`config.mk`:
```
export PLATFORM = asap7
export DESIGN_NAME = password_lock_ctrl
export DESIGN_NICKNAME = d
export VERILOG_FILES = /design/src/rtl/password_lock_ctrl.sv
export SDC_FILE = /design/constraint.sdc
export NUM_CORES = 1
export LEC_CHECK = 0
export BUFFER_PORTS_ARGS = -buffer_cell BUFx2_ASAP7_75t_R
export CAP_MARGIN = 20
export CELL_PAD_IN_SITES_DETAIL_PLACEMENT = 2
export CELL_PAD_IN_SITES_GLOBAL_PLACEMENT = 2
export CORE_MARGIN = 1
export CORE_UTILIZATION = 30
export CORNER = BC
export DETAILED_ROUTE_END_ITERATION = 8
export PLACE_DENSITY_LB_ADDON = 0.1
export SLEW_MARGIN = 20
export SYNTH_ARGS = -nofsm -noshare
export SYNTH_HDL_FRONTEND = slang
export SYNTH_SLANG_ARGS = --single-unit
```
`constraint.sdc`:
```
# times in ps, capacitances in fF
create_clock -name clk -period 510 [get_ports clk]
set_input_delay 0 -clock clk [delete_from_list [all_inputs] [get_ports clk]]
set_output_delay 0 -clock clk [all_outputs]
set_load 10 [all_outputs]
```
`src/rtl/password_lock_ctrl.sv`:
```
// Password lock controller: stores a password, handles unlock/set commands over a
// valid/ready port, counts consecutive failures and holds a timed lockout.
module password_lock_ctrl #(
  parameter int                    PASS_WIDTH     = 32,
  parameter int                    MAX_TRIES      = 3,
  parameter int                    LOCKOUT_CYCLES = 16,
  parameter logic [PASS_WIDTH-1:0] RESET_PASS     = '0
) (
  input  logic                             clk,
  input  logic                             rst,
  input  logic                             cmd_valid,
  output logic                             cmd_ready,
  input  logic                             cmd_op,
  input  logic [PASS_WIDTH-1:0]            cmd_data,
  input  logic                             relock,
  output logic                             unlocked,
  output logic                             locked_out,
  output logic                             resp_valid,
  output logic                             resp_ok,
  output logic [$clog2(MAX_TRIES+1)-1:0]   fail_count
);

  localparam int              FW         = $clog2(MAX_TRIES + 1);
  localparam int              TW         = $clog2(LOCKOUT_CYCLES + 1);
  localparam logic [FW-1:0]   FAIL_MAX   = FW'(MAX_TRIES);
  localparam logic [TW-1:0]   TIMER_LOAD = TW'(LOCKOUT_CYCLES);
  localparam logic [TW-1:0]   TIMER_LAST = TW'(1);

  typedef enum logic [1:0] {
    S_LOCKED,
    S_UNLOCKED,
    S_LOCKOUT
  } state_t;

  state_t                  state_q;
  logic [PASS_WIDTH-1:0]   pass_q;
  logic [TW-1:0]           timer_q;
  logic [FW-1:0]           fail_q;
  logic                    unlocked_q;
  logic                    locked_out_q;
  logic                    resp_valid_q;
  logic                    resp_ok_q;

  logic                    accept;
  logic                    match;
  logic [FW-1:0]           fail_d;

  assign cmd_ready = (state_q != S_LOCKOUT);
  assign accept    = cmd_valid && cmd_ready;
  assign match     = (cmd_data == pass_q);
  // Saturating increment so the counter can never wrap.
  assign fail_d    = (fail_q == FAIL_MAX) ? fail_q : fail_q + 1'b1;

  always_ff @(posedge clk or posedge rst) begin
    if (rst) begin
      state_q      <= S_LOCKED;
      pass_q       <= RESET_PASS;
      timer_q      <= '0;
      fail_q       <= '0;
      unlocked_q   <= 1'b0;
      locked_out_q <= 1'b0;
      resp_valid_q <= 1'b0;
      resp_ok_q    <= 1'b0;
    end else begin
      resp_valid_q <= 1'b0;
      resp_ok_q    <= 1'b0;
      case (state_q)
        S_LOCKED: begin
          if (accept) begin
            resp_valid_q <= 1'b1;
            // A set while locked is rejected and leaves everything untouched.
            if (!cmd_op) begin
              if (match) begin
                state_q    <= S_UNLOCKED;
                unlocked_q <= 1'b1;
                fail_q     <= '0;
                resp_ok_q  <= 1'b1;
              end else begin
                fail_q <= fail_d;
                if (fail_d == FAIL_MAX) begin
                  state_q      <= S_LOCKOUT;
                  locked_out_q <= 1'b1;
                  timer_q      <= TIMER_LOAD;
                end
              end
            end
          end
        end
        S_UNLOCKED: begin
          if (accept) begin
            resp_valid_q <= 1'b1;
            if (cmd_op) begin
              pass_q    <= cmd_data;
              resp_ok_q <= 1'b1;
            end else begin
              resp_ok_q <= match;
            end
          end
          if (relock) begin
            state_q    <= S_LOCKED;
            unlocked_q <= 1'b0;
          end
        end
        S_LOCKOUT: begin
          if (timer_q == TIMER_LAST) begin
            state_q      <= S_LOCKED;
            locked_out_q <= 1'b0;
            fail_q       <= '0;
            timer_q      <= '0;
          end else begin
            timer_q <= timer_q - 1'b1;
          end
        end
        default: begin
          state_q      <= S_LOCKED;
          unlocked_q   <= 1'b0;
          locked_out_q <= 1'b0;
        end
      endcase
    end
  end

  assign unlocked   = unlocked_q;
  assign locked_out = locked_out_q;
  assign resp_valid = resp_valid_q;
  assign resp_ok    = resp_ok_q;
  assign fail_count = fail_q;

endmodule

```
Word level (Yosys, flattened, before mapping):

Index checks and enable logic that the tools add are counted.

* flip-flop bits (word level): 45
* latch bits: 0
* RAM bits: 0
* memory bits (read-only): 0
* bits of input ports: 37
* word-level logic and storage cells: 74
* memories kept: 0

* add/subtract/negate cells: 2
* multipliers: 0
* divide/modulo/power cells: 0
* order comparisons: 0
* eq/ne operators: 15
* shifts and indexed selects: 0
* multiplexer cells: 37
* bitwise gates (word level): 2
* reductions and logical operators: 10

Operators by type and width (count)
* $eq A32 B32 Y1: 1
* $mux W5: 5
* $mux W2: 10
* $mux W1: 16
* $ne A2 B2 Y1 const B: 8
* $reduce_and A5 Y1: 3
* $pmux W5 S2: 1
* $eq A2 B2 Y1 const B: 3
* $pmux W1 S3: 2
* $pmux W2 S3: 1
* $reduce_and A6 Y1: 1
* $eq A5 B1 Y1 const B: 1
* $sub A5 B1 Y5 const B: 1
* $pmux W2 S2: 1
* $reduce_and A4 Y1: 1
* $ne A3 B3 Y1 const B: 1
* $reduce_and A3 Y1: 1
* $add A2 B1 Y2 const B: 1
* $eq A2 B1 Y1 const B: 1
* $logic_not A2 Y1: 1
* $not A1 Y1: 2
* $pmux W1 S2: 1
* $reduce_bool A2 Y1: 1
* $reduce_or A2 Y1: 1
* $logic_and A1 B1 Y1: 1

Logic depth before layout (Yosys ltp):

Gate-level depths: netlist of the first run.

* depth in word-level cells: 8
* gate-level depth with buffers: 6
* depth with buffers taken out: 6

Worst setup path after synthesis of the first run:

No wires, ideal clock.

* path kind: flip-flop to flip-flop
* from: reg state_q[1]
* to: reg fail_q[1] (netlist: fail_count[1])
* library setup time: 14.8 ps
* arrival time: 180.5 ps
* path slack: 314.7 ps
* cell stages (with the launch flop): 7
* buffers on the path: 0
* period minus slack after synthesis: 195.3 ps
* cell sequence: DFFASRHQNx1 -> INVx1 -> AND2x2 -> INVx2 -> AO21x1 -> OAI21x1 -> OA211x2

* word-level cells in the longest chain between the ends: 4
* elaborated cells on any way between the ends: 10
* classes of those cells: eq/ne: 5; mux: 1; reduce/logical: 4

RTL lines
* start: declaration: line 35 `state_t state_q;`
* start signal: assignment: line 56 `state_q <= S_LOCKED;`
* start signal: assignment: line 74 `state_q <= S_UNLOCKED;`
* start signal: assignment: line 81 `state_q <= S_LOCKOUT;`
* $ne A2 B2 Y1: line 48 `assign cmd_ready = (state_q != S_LOCKOUT);`
* net cmd_ready: line 12 `output logic cmd_ready,`
* $logic_and A1 B1 Y1: line 49 `assign accept = cmd_valid && cmd_ready;`
* $ne A2 B2 Y1 (no line)
* $reduce_and A4 Y1 (no line)
* end signal: assignment: line 79 `fail_q <= fail_d;`
* end: declaration: line 38 `logic [FW-1:0] fail_q;`

The timed path passes the listed nets, and every way through them passes these cells.
A chain may end at the register's enable or synchronous reset.

Worst setup path after layout of the first run:

* from: reg state_q[1]
* to: reg pass_q[15]

* word-level cells in the longest chain between the ends: 3
* elaborated cells on any way between the ends: 4
* classes of those cells: eq/ne: 2; reduce/logical: 2

RTL lines
* $ne A2 B2 Y1: line 48
* $logic_and A1 B1 Y1: line 49
* $reduce_and A3 Y1 (no line) *
* end signal: assignment: line 93 `pass_q <= cmd_data;`
* end: declaration: line 36 `logic [PASS_WIDTH-1:0] pass_q;`

Every way passes the cells marked *; elsewhere a longest branch is shown, timed or not.

==> impl_metrics.env, run 1 <==
export IMPL_status="complete, but fails checks"
export IMPL_violations="hold timing"
export IMPL_m3WireLength_um=430
export IMPL_worst_path_buf_inv=4
export IMPL_root_buffer="BUFx4"
export IMPL_cpMaxStageDelayCell="DFFASRHQNx1"
export IMPL_core_area_um2=119.0
export IMPL_critPathMaxFanout=29
export IMPL_clk_pin_slew_ps=20
export IMPL_avgSynthCellArea_um2=0.1608
export IMPL_synth_cells=229
export IMPL_reg2reg_to="pass_q[15]"
export IMPL_rows=40
export IMPL_worstPathCellList="INVx1 > OR4x2 > BUFx16f > BUFx16f > NAND2x1 > OA21x2 > BUFx2"
export IMPL_drive_gt1_frac=0.5094
export IMPL_start_util=0.3096
export IMPL_fin_tns_setup_ps=0
export IMPL_final_nets=462
export IMPL_use_m2=0.1359
export IMPL_drt_wirelength_per_cell_um=1.674
export IMPL_worst_path_dominant_cell_family="buffers and inverters"
export IMPL_endpoint_kind="flop"
export IMPL_p_leak_nw=30.88
export IMPL_r2r_start="state_q[1]"
export IMPL_arrival_ps=299
export IMPL_grt_pass1_vias=2969
export IMPL_yosys_warnings=1
export IMPL_hpwl_um=532.8
export IMPL_cts_tree="built"
export IMPL_chipWidth_um=13.08
export IMPL_cp_common_cell="BUFx16f"
export IMPL_reg2reg_slack_ps=242
export IMPL_crit_required_ps=541
export IMPL_ir_worst_vdd_uv=4293
export IMPL_die_h_um=13.08
export IMPL_synth_most_common_cell="DFFASRHQNx1"
export IMPL_hp_class="in -> async"
export IMPL_fmax_mhz=3734
export IMPL_m4_length_um=51
export IMPL_ff2ff_path_depth=7
export IMPL_clk_path_buf_depth=2
export IMPL_yosysTopAreaCell="DFFASRHQNx1"
export IMPL_async_flop_share=1.000
export IMPL_synth_top_area_share=0.4632
export IMPL_gr_usage_m3=0.1369
export IMPL_layout_min_cycle_time_ps=267.8
export IMPL_ant_nets=0
export IMPL_seq_area_frac_synth=0.4632
export IMPL_m2_length_um=344
export IMPL_use_m4=0.02119
export IMPL_post_place_ws_ps=238.9
export IMPL_dr_pass1_iters=2
export IMPL_final_cells=506
export IMPL_initialDrtViolationCount=45
export IMPL_setup_violations=0
export IMPL_tightest_slew_ps=110.6
export IMPL_synthDistinctLibCells=30
export IMPL_synthesis_area_um2=36.83
export IMPL_cts_buffers=5
export IMPL_ioPinCount=44
export IMPL_grt_pass1_wl_mm=1.377
export IMPL_critPathKind="reg -> reg"
export IMPL_synth_common_cells="DFFASRHQNx1, OA21x2, NAND2x1"
export IMPL_power_density_nw_per_um2=8767
export IMPL_start_kind="flop"
export IMPL_setup_slack_ps=242.2
export IMPL_via_per_inst=5.553
export IMPL_clkSinkCount=45
export IMPL_post_cts_resized=0
export IMPL_vias=2810
export IMPL_place_inst=389
export IMPL_whs_ps=-3.907
export IMPL_grt_max_degree=66
export IMPL_rsz0062_at_grt="no"
export IMPL_grtUsageTotal=0.06402
export IMPL_clk_latency_ps=44
export IMPL_ys_seq_elements=45
export IMPL_port_buffer_count=43
export IMPL_h_tree_depth=2
export IMPL_synth_flop_cell="DFFASRHQNx1"
export IMPL_antenna_cells=0
export IMPL_hold_violations=4
export IMPL_area_delta_synth_final_pct=44.22
export IMPL_slew_headroom=0.6543
export IMPL_gp_congestion=0.4972
export IMPL_crit_cells=7
export IMPL_period_share=0.5251
export IMPL_critPathMaxStageDelay_ps=60
export IMPL_yosys_top_cells_area="DFFASRHQNx1, XNOR2x1, OA21x2"
export IMPL_drc=0
export IMPL_slew_viol_final=0
export IMPL_busiest_layer="M3"
export IMPL_drt_wl_total_um=847
export IMPL_grt_overflow=0
export IMPL_skew_ps=3.324
export IMPL_die_area_um2=171.1
export IMPL_drv_cap=0
[cells by family after synthesis]
logic type / share of synthesized area
buffers and inverters: 0.03840
AOI/OAI and AO/OA: 0.1647
other: 0.001188
DFF: 0.4632
xor gates and xnor gates: 0.1576
and+or+nand+nor: 0.1750
[what timing repair did]
item | 4_1_cts | 5_1_grt
setup endpoints to repair | 0 | 0
hold buffers | 103 | 4
setup buffers | 0 | 0
hold endpoints to repair | 81 | 46
[worst min-delay path: stages]
cell   delay, ps
BUFx2         11
BUFx2         12
INVx1          5
BUFx3         40
[state kept, by name (all words and copies together), names as in the netlist]
register,cells
resp_ok,1
state_q,2
resp_valid,1
fail_count,2
pass_q,32
unlocked,1
locked_out,1
timer_q,5
[worst max-delay path by stage]
stage / start / end / slack, ps
after floorplan: state_q[1] / fail_count[1] / 315
final: state_q[1] / pass_q[15] / 242
after global routing: state_q[1] / pass_q[15] / 237
after CTS: state_q[1] / pass_q[21] / 223
after detailed placement: state_q[1] / pass_q[21] / 239
after global placement: state_q[1] / pass_q[11] / 243
[report_power, final]
group	leakage [nW]	switching [mW]	internal (mW)	total, mW
clock	0.881	0.0451	0.0525	0.0976
combinational	24.5	0.0969	0.0977	0.195
sequential	5.55	0.0259	0.148	0.173
[stage by stage]
| stage | instance area [um^2] | power, mW | utilization | hold WS, ps |
|---|---|---|---|---|
| global route | 53.11 | 0.4833 | 0.4464 | 1.812 |
| finish | 53.11 | 0.4656 | 0.4464 | -3.907 |
| global placement | 43.62 | 0.3492 | 0.3667 | 18.96 |
| floorplan | 38.75 | 0.3194 | - | 2.526 |
| CTS | 52.18 | 0.4676 | 0.4386 | -26.77 |
| detailed placement | 43.62 | 0.3505 | 0.3667 | 18.49 |
[cell usage in the layout, fill, tap and decap left out, drive strengths merged, types with 2 or more instances in the layout]
master     instances
OA21              35
AND2               2
BUF              161
OR3                7
AND3               3
OAI21              5
AOI21              4
INV               16
NAND2             34
OA211              2
DFFASRHQN         45
OR2                3
AO21               4
AND4               3
OR5                2
TIEHI             45
NOR2               2
XOR2               2
OR4               14
XNOR2             32
[cell type report]
class	count	area [um^2]
Fill cell	770	65.86
Multi-Input combinational cell	159	18.33
Sequential cell	45	17.06
Timing Repair Buffer	153	11.66
Tap cell	80	2.333
Tie cell	45	1.968
Clock buffer	8	1.050
Inverter	16	0.7144
[per-layer routing]
| layer | share of wire | vias to the layer above |
|---|---|---|
| M1 | - | 1082 |
| M2 | 0.41 | 1600 |
| M3 | 0.51 | 108 |
| M4 | 0.060 | 20 |
| M5 | 0.025 | 0 |
| M6 | 0 | 0 |
| M7 | 0 | - |
(Power assumes the default switching activity.)
==> run 2, diff against run 1 <==
- clock period: 510 -> 245 ps (I/O delays scaled with it)
==> run 2 against run 1 <==
Net effect: the run still ends with hold timing unresolved; clock-buffer cell count decreased by 1; worst hold slack improved by 1.7 ps; clock power is 72% higher; register-to-register slack got worse by 220 ps; non-clock buffer count is 1 higher; combinational power rose by 110%; critical path depth is 1 lower; core utilization down 0.40 points; clock skew down 0.78 ps; die area unchanged; routed wire length shrank 4.4%; sequential cell count unchanged; critical endpoint is now unlocked.
==> impl_metrics.env, run 2 (same netlist as run 1, synthesis figures left out) <==
export IMPL_grtUsageTotal=0.06285
export IMPL_multi_input_area_um2=18.33
export IMPL_die_area_um2=171.1
export IMPL_root_buffer="BUFx4"
export IMPL_dr_pass1_iters=2
export IMPL_layout_min_cycle_time_ps=223.8
export IMPL_start_util=0.3096
export IMPL_status="complete, but fails checks"
export IMPL_rows=40
export IMPL_period_share=0.9135
export IMPL_use_m4=0.02071
export IMPL_arrival_ps=255
export IMPL_clkSinkCount=45
export IMPL_ant_nets=0
export IMPL_reg2reg_to="unlocked"
export IMPL_grt_pass1_wl_mm=1.367
export IMPL_clk_pin_slew_ps=20
export IMPL_endpoint_kind="flop"
export IMPL_start_kind="flop"
export IMPL_power_density_nw_per_um2=17800
export IMPL_r2r_start="pass_q[12]"
export IMPL_fmax_mhz=4468
export IMPL_antenna_cells=0
export IMPL_hpwl_um=528.7
export IMPL_m2_length_um=347
export IMPL_m3WireLength_um=394
export IMPL_clk_path_buf_depth=2
export IMPL_p_switching_mw=0.3477
export IMPL_busiest_layer="M2"
export IMPL_critPathMaxStageDelay_ps=52
export IMPL_critPathMaxFanout=8
export IMPL_gr_usage_m3=0.1259
export IMPL_cts_buffers=5
export IMPL_port_buffer_count=43
export IMPL_p_leak_nw=29.70
export IMPL_drc=0
export IMPL_h_tree_depth=2
export IMPL_reg2reg_slack_ps=21
export IMPL_grt_max_degree=46
export IMPL_cpMaxStageDelayCell="DFFASRHQNx1"
export IMPL_slew_viol_final=0
export IMPL_m4_length_um=46
export IMPL_p_int_mw=0.5893
export IMPL_rsz0062_at_grt="no"
export IMPL_die_h_um=13.08
export IMPL_tightest_slew_ps=109.7
export IMPL_largest_register="pass_q"
export IMPL_violations="hold timing"
export IMPL_clk_latency_ps=44
export IMPL_gp_congestion=0.5266
export IMPL_post_cts_resized=0
export IMPL_combPwrFrac=0.442
export IMPL_grt_pass1_vias=2950
export IMPL_fillerInstances=787
export IMPL_critPathKind="reg -> reg"
export IMPL_ff2ff_path_depth=6
export IMPL_initialDrtViolationCount=80
export IMPL_worstPathCellList="XNOR2x1 > OR4x1 > OR5x1 > OR3x1 > OAI22x1 > BUFx2"
export IMPL_setup_violations=0
export IMPL_final_nets=463
export IMPL_ir_worst_vdd_uv=6772
export IMPL_ioPinCount=44
export IMPL_drv_cap=0
export IMPL_fin_tns_setup_ps=0
export IMPL_swShare=0.3711
export IMPL_use_m2=0.1426
export IMPL_cts_setup_buffers=0
export IMPL_drive_gt1_frac=0.5105
export IMPL_crit_required_ps=276
export IMPL_final_cell_mix="BUFx2, DFFASRHQNx1, TIEHIx1, OA21x2, NAND2x1"
export IMPL_vias=2769
export IMPL_drt_wl_total_um=810
export IMPL_via_per_inst=5.462
export IMPL_regArea_um2=17.06
export IMPL_largest_reg_flops=32
export IMPL_p_clk_frac=0.179
export IMPL_p_seq_frac=0.379
export IMPL_chipWidth_um=13.08
export IMPL_drt_wirelength_per_cell_um=1.598
export IMPL_final_common_cell="BUFx2"
export IMPL_whs_ps=-2.223
export IMPL_reg_largest_list="pass_q x32, timer_q x5"
export IMPL_cts_tree="built"
export IMPL_core_area_um2=119.0
export IMPL_skew_ps=2.545
export IMPL_grt_overflow=0
export IMPL_slew_headroom=0.6572
export IMPL_area_delta_synth_final_pct=42.91
export IMPL_hold_violations=7
export IMPL_hp_class="in -> async"
[run 2: power groups by stage]
stage | combinational (mW) | sequential [mW] | clock [mW]
global route | 0.435 | 0.359 | 0.179
CTS | 0.415 | 0.356 | 0.173
detailed placement | 0.372 | 0.363 | 0
finish | 0.414 | 0.355 | 0.168
floorplan | 0.302 | 0.363 | 0
global placement | 0.371 | 0.363 | 0
[run 2: area by class of cell]
cell class / count / share of cell area
Clock buffer: 7 / 0.01440
Clock inverter: 1 / 0.001385
Inverter: 16 / 0.01357
Timing Repair Buffer: 154 / 0.2166
Tap cell: 80 / 0.04432
Sequential cell: 45 / 0.3241
Tie cell: 45 / 0.03740
Multi-Input combinational cell: 159 / 0.3482
[run 2: per-layer routing]
metal,vias up,part of all wire
M4,23,0.057
M1,1085,-
M3,71,0.49
M2,1590,0.43
M6,0,0
M5,0,0.027
M7,-,0
[run 2: worst max-delay path by stage]
stage	cells after the start	slack [ps]	startpoint	to
after CTS	6	24	pass_q[12]	state_q[0]
after global routing	6	13	pass_q[12]	unlocked
final	6	21	pass_q[12]	unlocked
after floorplan	6	50	state_q[1]	fail_count[1]
after global placement	5	35	pass_q[12]	fail_count[1]
after detailed placement	5	34	pass_q[12]	fail_count[1]
[run 2: timing repair]
item / 4_1_cts / 5_1_grt
hold buffers: 103 / 4
hold endpoints to repair: 81 / 48
endpoints found under the setup margin: 0 / 0
[run 2: critical path, delay by kind of cell (launching register included)]
kind	cells	cell delay (ps)
AND/OR/NAND/NOR	3	102
AO/OA/AOI/OAI	1	19
buffers and inverters	1	16
XOR/XNOR	1	19
flip-flops	1	52
[run 2: through the flow]
stage	setup slack [ps]	instance area, um^2	cells	utilization	power (mW)
2_1_floorplan	49.70	38.75	273	-	0.6649
5_1_grt	12.62	52.63	507	0.4424	0.9740
3_3_place_gp	35.02	44.00	392	0.3699	0.7333
3_5_place_dp	33.59	44.00	392	0.3699	0.7349
4_1_cts	23.70	52.34	503	0.4400	0.9438
6_report	21.19	52.63	507	0.4424	0.9370
==> run 3, diff against run 2 <==
- ABC_AREA: not set -> 1
==> run 3 against run 2 <==
Net effect: the flow now finishes without violations; die area grew 18%; largest power group unchanged; global-route usage shrank 0.21 points; first-iteration DRC count shrank 31%; synthesized area grew 22%; sequential power grew 5%; setup slack better by 19 ps; clock skew rose by 0.62 ps; via count rose by 16%; design area up 16%; core utilization fell by 3.2 points; synthesized cell count rose by 37%.
==> impl_metrics.env, run 3 <==
export IMPL_tightest_slew_ps=108.0
export IMPL_p_clk_frac=0.162
export IMPL_rows=45
export IMPL_gp_congestion=0.5149
export IMPL_initialDrtViolationCount=55
export IMPL_seq_area_frac_synth=0.3801
export IMPL_drt_wl_total_um=907
export IMPL_hp_class="in -> reg"
export IMPL_area_delta_synth_final_pct=35.67
export IMPL_critPathMaxStageDelay_ps=64
export IMPL_p_switching_mw=0.4388
export IMPL_async_flop_share=1.000
export IMPL_die_area_um2=202.5
export IMPL_combPwrFrac=0.488
export IMPL_synth_simple_area_share=0.2437
export IMPL_cts_tree="built"
export IMPL_fillerInstances=1012
export IMPL_start_kind="flop"
export IMPL_grt_overflow=0
export IMPL_multi_input_area_um2=25.76
export IMPL_dpl_instance_area_um2=52.39
export IMPL_synthAdderAreaFrac=0
export IMPL_avgSynthCellArea_um2=0.1434
export IMPL_grt_pass1_wl_mm=1.542
export IMPL_ant_nets=0
export IMPL_arrival_ps=247
export IMPL_chipWidth_um=14.23
export IMPL_p_seq_frac=0.350
export IMPL_clkSinkCount=45
export IMPL_die_h_um=14.23
export IMPL_skew_ps=3.170
export IMPL_clk_pin_slew_ps=20
export IMPL_status="finished clean"
export IMPL_drc=0
export IMPL_ir_worst_vdd_uv=3793
export IMPL_grtUsageTotal=0.06077
export IMPL_synth_comb_area_leader="simple AND/OR/NAND/NOR gates"
export IMPL_cts_buffers=5
export IMPL_synth_compound_area_frac=0.1300
export IMPL_root_buffer="BUFx4"
export IMPL_fin_tns_setup_ps=0
export IMPL_grt_max_degree=46
export IMPL_slew_viol_final=0
export IMPL_whs_ps=1.863
export IMPL_largest_register="pass_q"
export IMPL_final_area_um2=60.89
export IMPL_fmax_mhz=4889
export IMPL_core_area_um2=148.3
export IMPL_finalCoreUtilization=0.4106
export IMPL_reg_largest_list="pass_q x32, timer_q x5"
export IMPL_final_nets=546
export IMPL_critPathKind="reg -> reg"
export IMPL_power_density_nw_per_um2=17540
export IMPL_regArea_um2=17.06
export IMPL_slew_headroom=0.6625
export IMPL_grt_pass1_vias=3405
export IMPL_period_share=0.8349
export IMPL_final_common_cell="BUFx2"
export IMPL_drv_cap=0
export IMPL_crit_required_ps=287
export IMPL_rsz0062_at_grt="no"
export IMPL_layout_min_cycle_time_ps=204.6
export IMPL_endpoint_kind="flop"
export IMPL_synthesis_area_um2=44.88
export IMPL_yosys_top_cells_area="DFFASRHQNx1, NOR2x1, XOR2x2"
export IMPL_synth_most_common_cell="NOR2x1"
export IMPL_h_tree_depth=2
export IMPL_drive_gt1_frac=0.4686
export IMPL_synth_flop_cell="DFFASRHQNx1"
export IMPL_yosysTopAreaCell="DFFASRHQNx1"
export IMPL_cpMaxStageDelayCell="DFFASRHQNx1"
export IMPL_synth_cells=313
export IMPL_ys_seq_elements=45
export IMPL_setup_violations=0
export IMPL_port_buffer_count=43
export IMPL_final_cell_mix="BUFx2, NOR2x1, DFFASRHQNx1, TIEHIx1"
export IMPL_yosys_warnings=1
export IMPL_synthDistinctLibCells=28
export IMPL_start_util=0.3027
export IMPL_drt_wirelength_per_cell_um=1.512
export IMPL_clk_path_buf_depth=2
export IMPL_antenna_cells=0
export IMPL_synth_common_cells="NOR2x1, DFFASRHQNx1, AO21x1, NAND2x1, XOR2x2"
export IMPL_clk_latency_ps=45
export IMPL_dr_pass1_iters=3
export IMPL_worstPathCellList="AND2x4 > AND3x2 > BUFx6f > NOR2x1 > AO21x1 > BUFx2"
export IMPL_cts_setup_buffers=0
export IMPL_ioPinCount=44
export IMPL_p_int_mw=0.6292
export IMPL_largest_reg_flops=32
export IMPL_via_per_inst=5.368
export IMPL_vias=3221
export IMPL_hpwl_um=640.1
export IMPL_hold_violations=0
export IMPL_critPathMaxFanout=17
export IMPL_synth_top_area_share=0.3801
export IMPL_p_leak_nw=35.27
export IMPL_swShare=0.4108
export IMPL_synthXorXnorAreaFrac=0.2001
## run 3: worst paths after layout
kind | startpoint | end | slack, ps | depth (start not counted)
worst min-delay path | cmd_op | resp_ok | 2 | 3
worst max register to register | state_q[1] | pass_q[2] | 40 | 6
max in group asynchronous | rst | pass_q[25] | 209 | 5
worst max-delay path | state_q[1] | pass_q[2] | 40 | 6
min in group asynchronous | rst | pass_q[12] | 7 | 5
worst min register to register | locked_out | locked_out | 39 | 1
## run 3: power by group through the flow
stage / clock, mW / sequential, mW / combinational (mW)
floorplan: 0 / 0.368 / 0.423
global placement: 0 / 0.381 / 0.479
detailed placement: 0 / 0.382 / 0.479
CTS: 0.180 / 0.374 / 0.525
global route: 0.187 / 0.378 / 0.548
finish: 0.173 / 0.374 / 0.522
## run 3: critical path, delay by kind of cell (launching register included)
kind | cells | cell delay (ps)
AOI/OAI and AO/OA | 1 | 17
and+or+nand+nor | 3 | 72
DFF | 1 | 64
buffers and inverters | 2 | 40
## run 3: kinds of logic (layout without fill, tap and decap cells)
kind of cell    count (synthesis)  after routing
flops                          45             45
compound gates                 58             58
buf+inv                        33            186
simple gates                  120            120
other cells                     1             45
xor+xnor                       56             56
## run 3: cell type report
cell class	instances	area share
clock buffer	6	0.01125
clock inverter	2	0.002634
inverter	25	0.02011
multi-input combinational	234	0.4231
sequential	45	0.2802
tap	90	0.04310
tie	45	0.03233
timing repair buffer	153	0.1873
## run 3: per-stage QoR
stage	total power, mW	std cells	setup WS, ps
2_1_floorplan	0.7909	357	59.41
3_3_place_gp	0.8598	487	57.43
3_5_place_dp	0.8613	487	56.38
4_1_cts	1.079	597	41.10
5_1_grt	1.113	600	34.58
6_report	1.068	600	40.45
## run 3: timing repair
item                      4_1_cts  5_1_grt
resized for setup               0        0
hold buffers                  102        3
hold endpoints to repair       81       46
## run 3: metal layers
metal  GRT usage  wire (um)
M2        0.1304        368
M3        0.1262        460
M4       0.01926         44
M5       0.01903         33
M6             0          0
M7             0          0
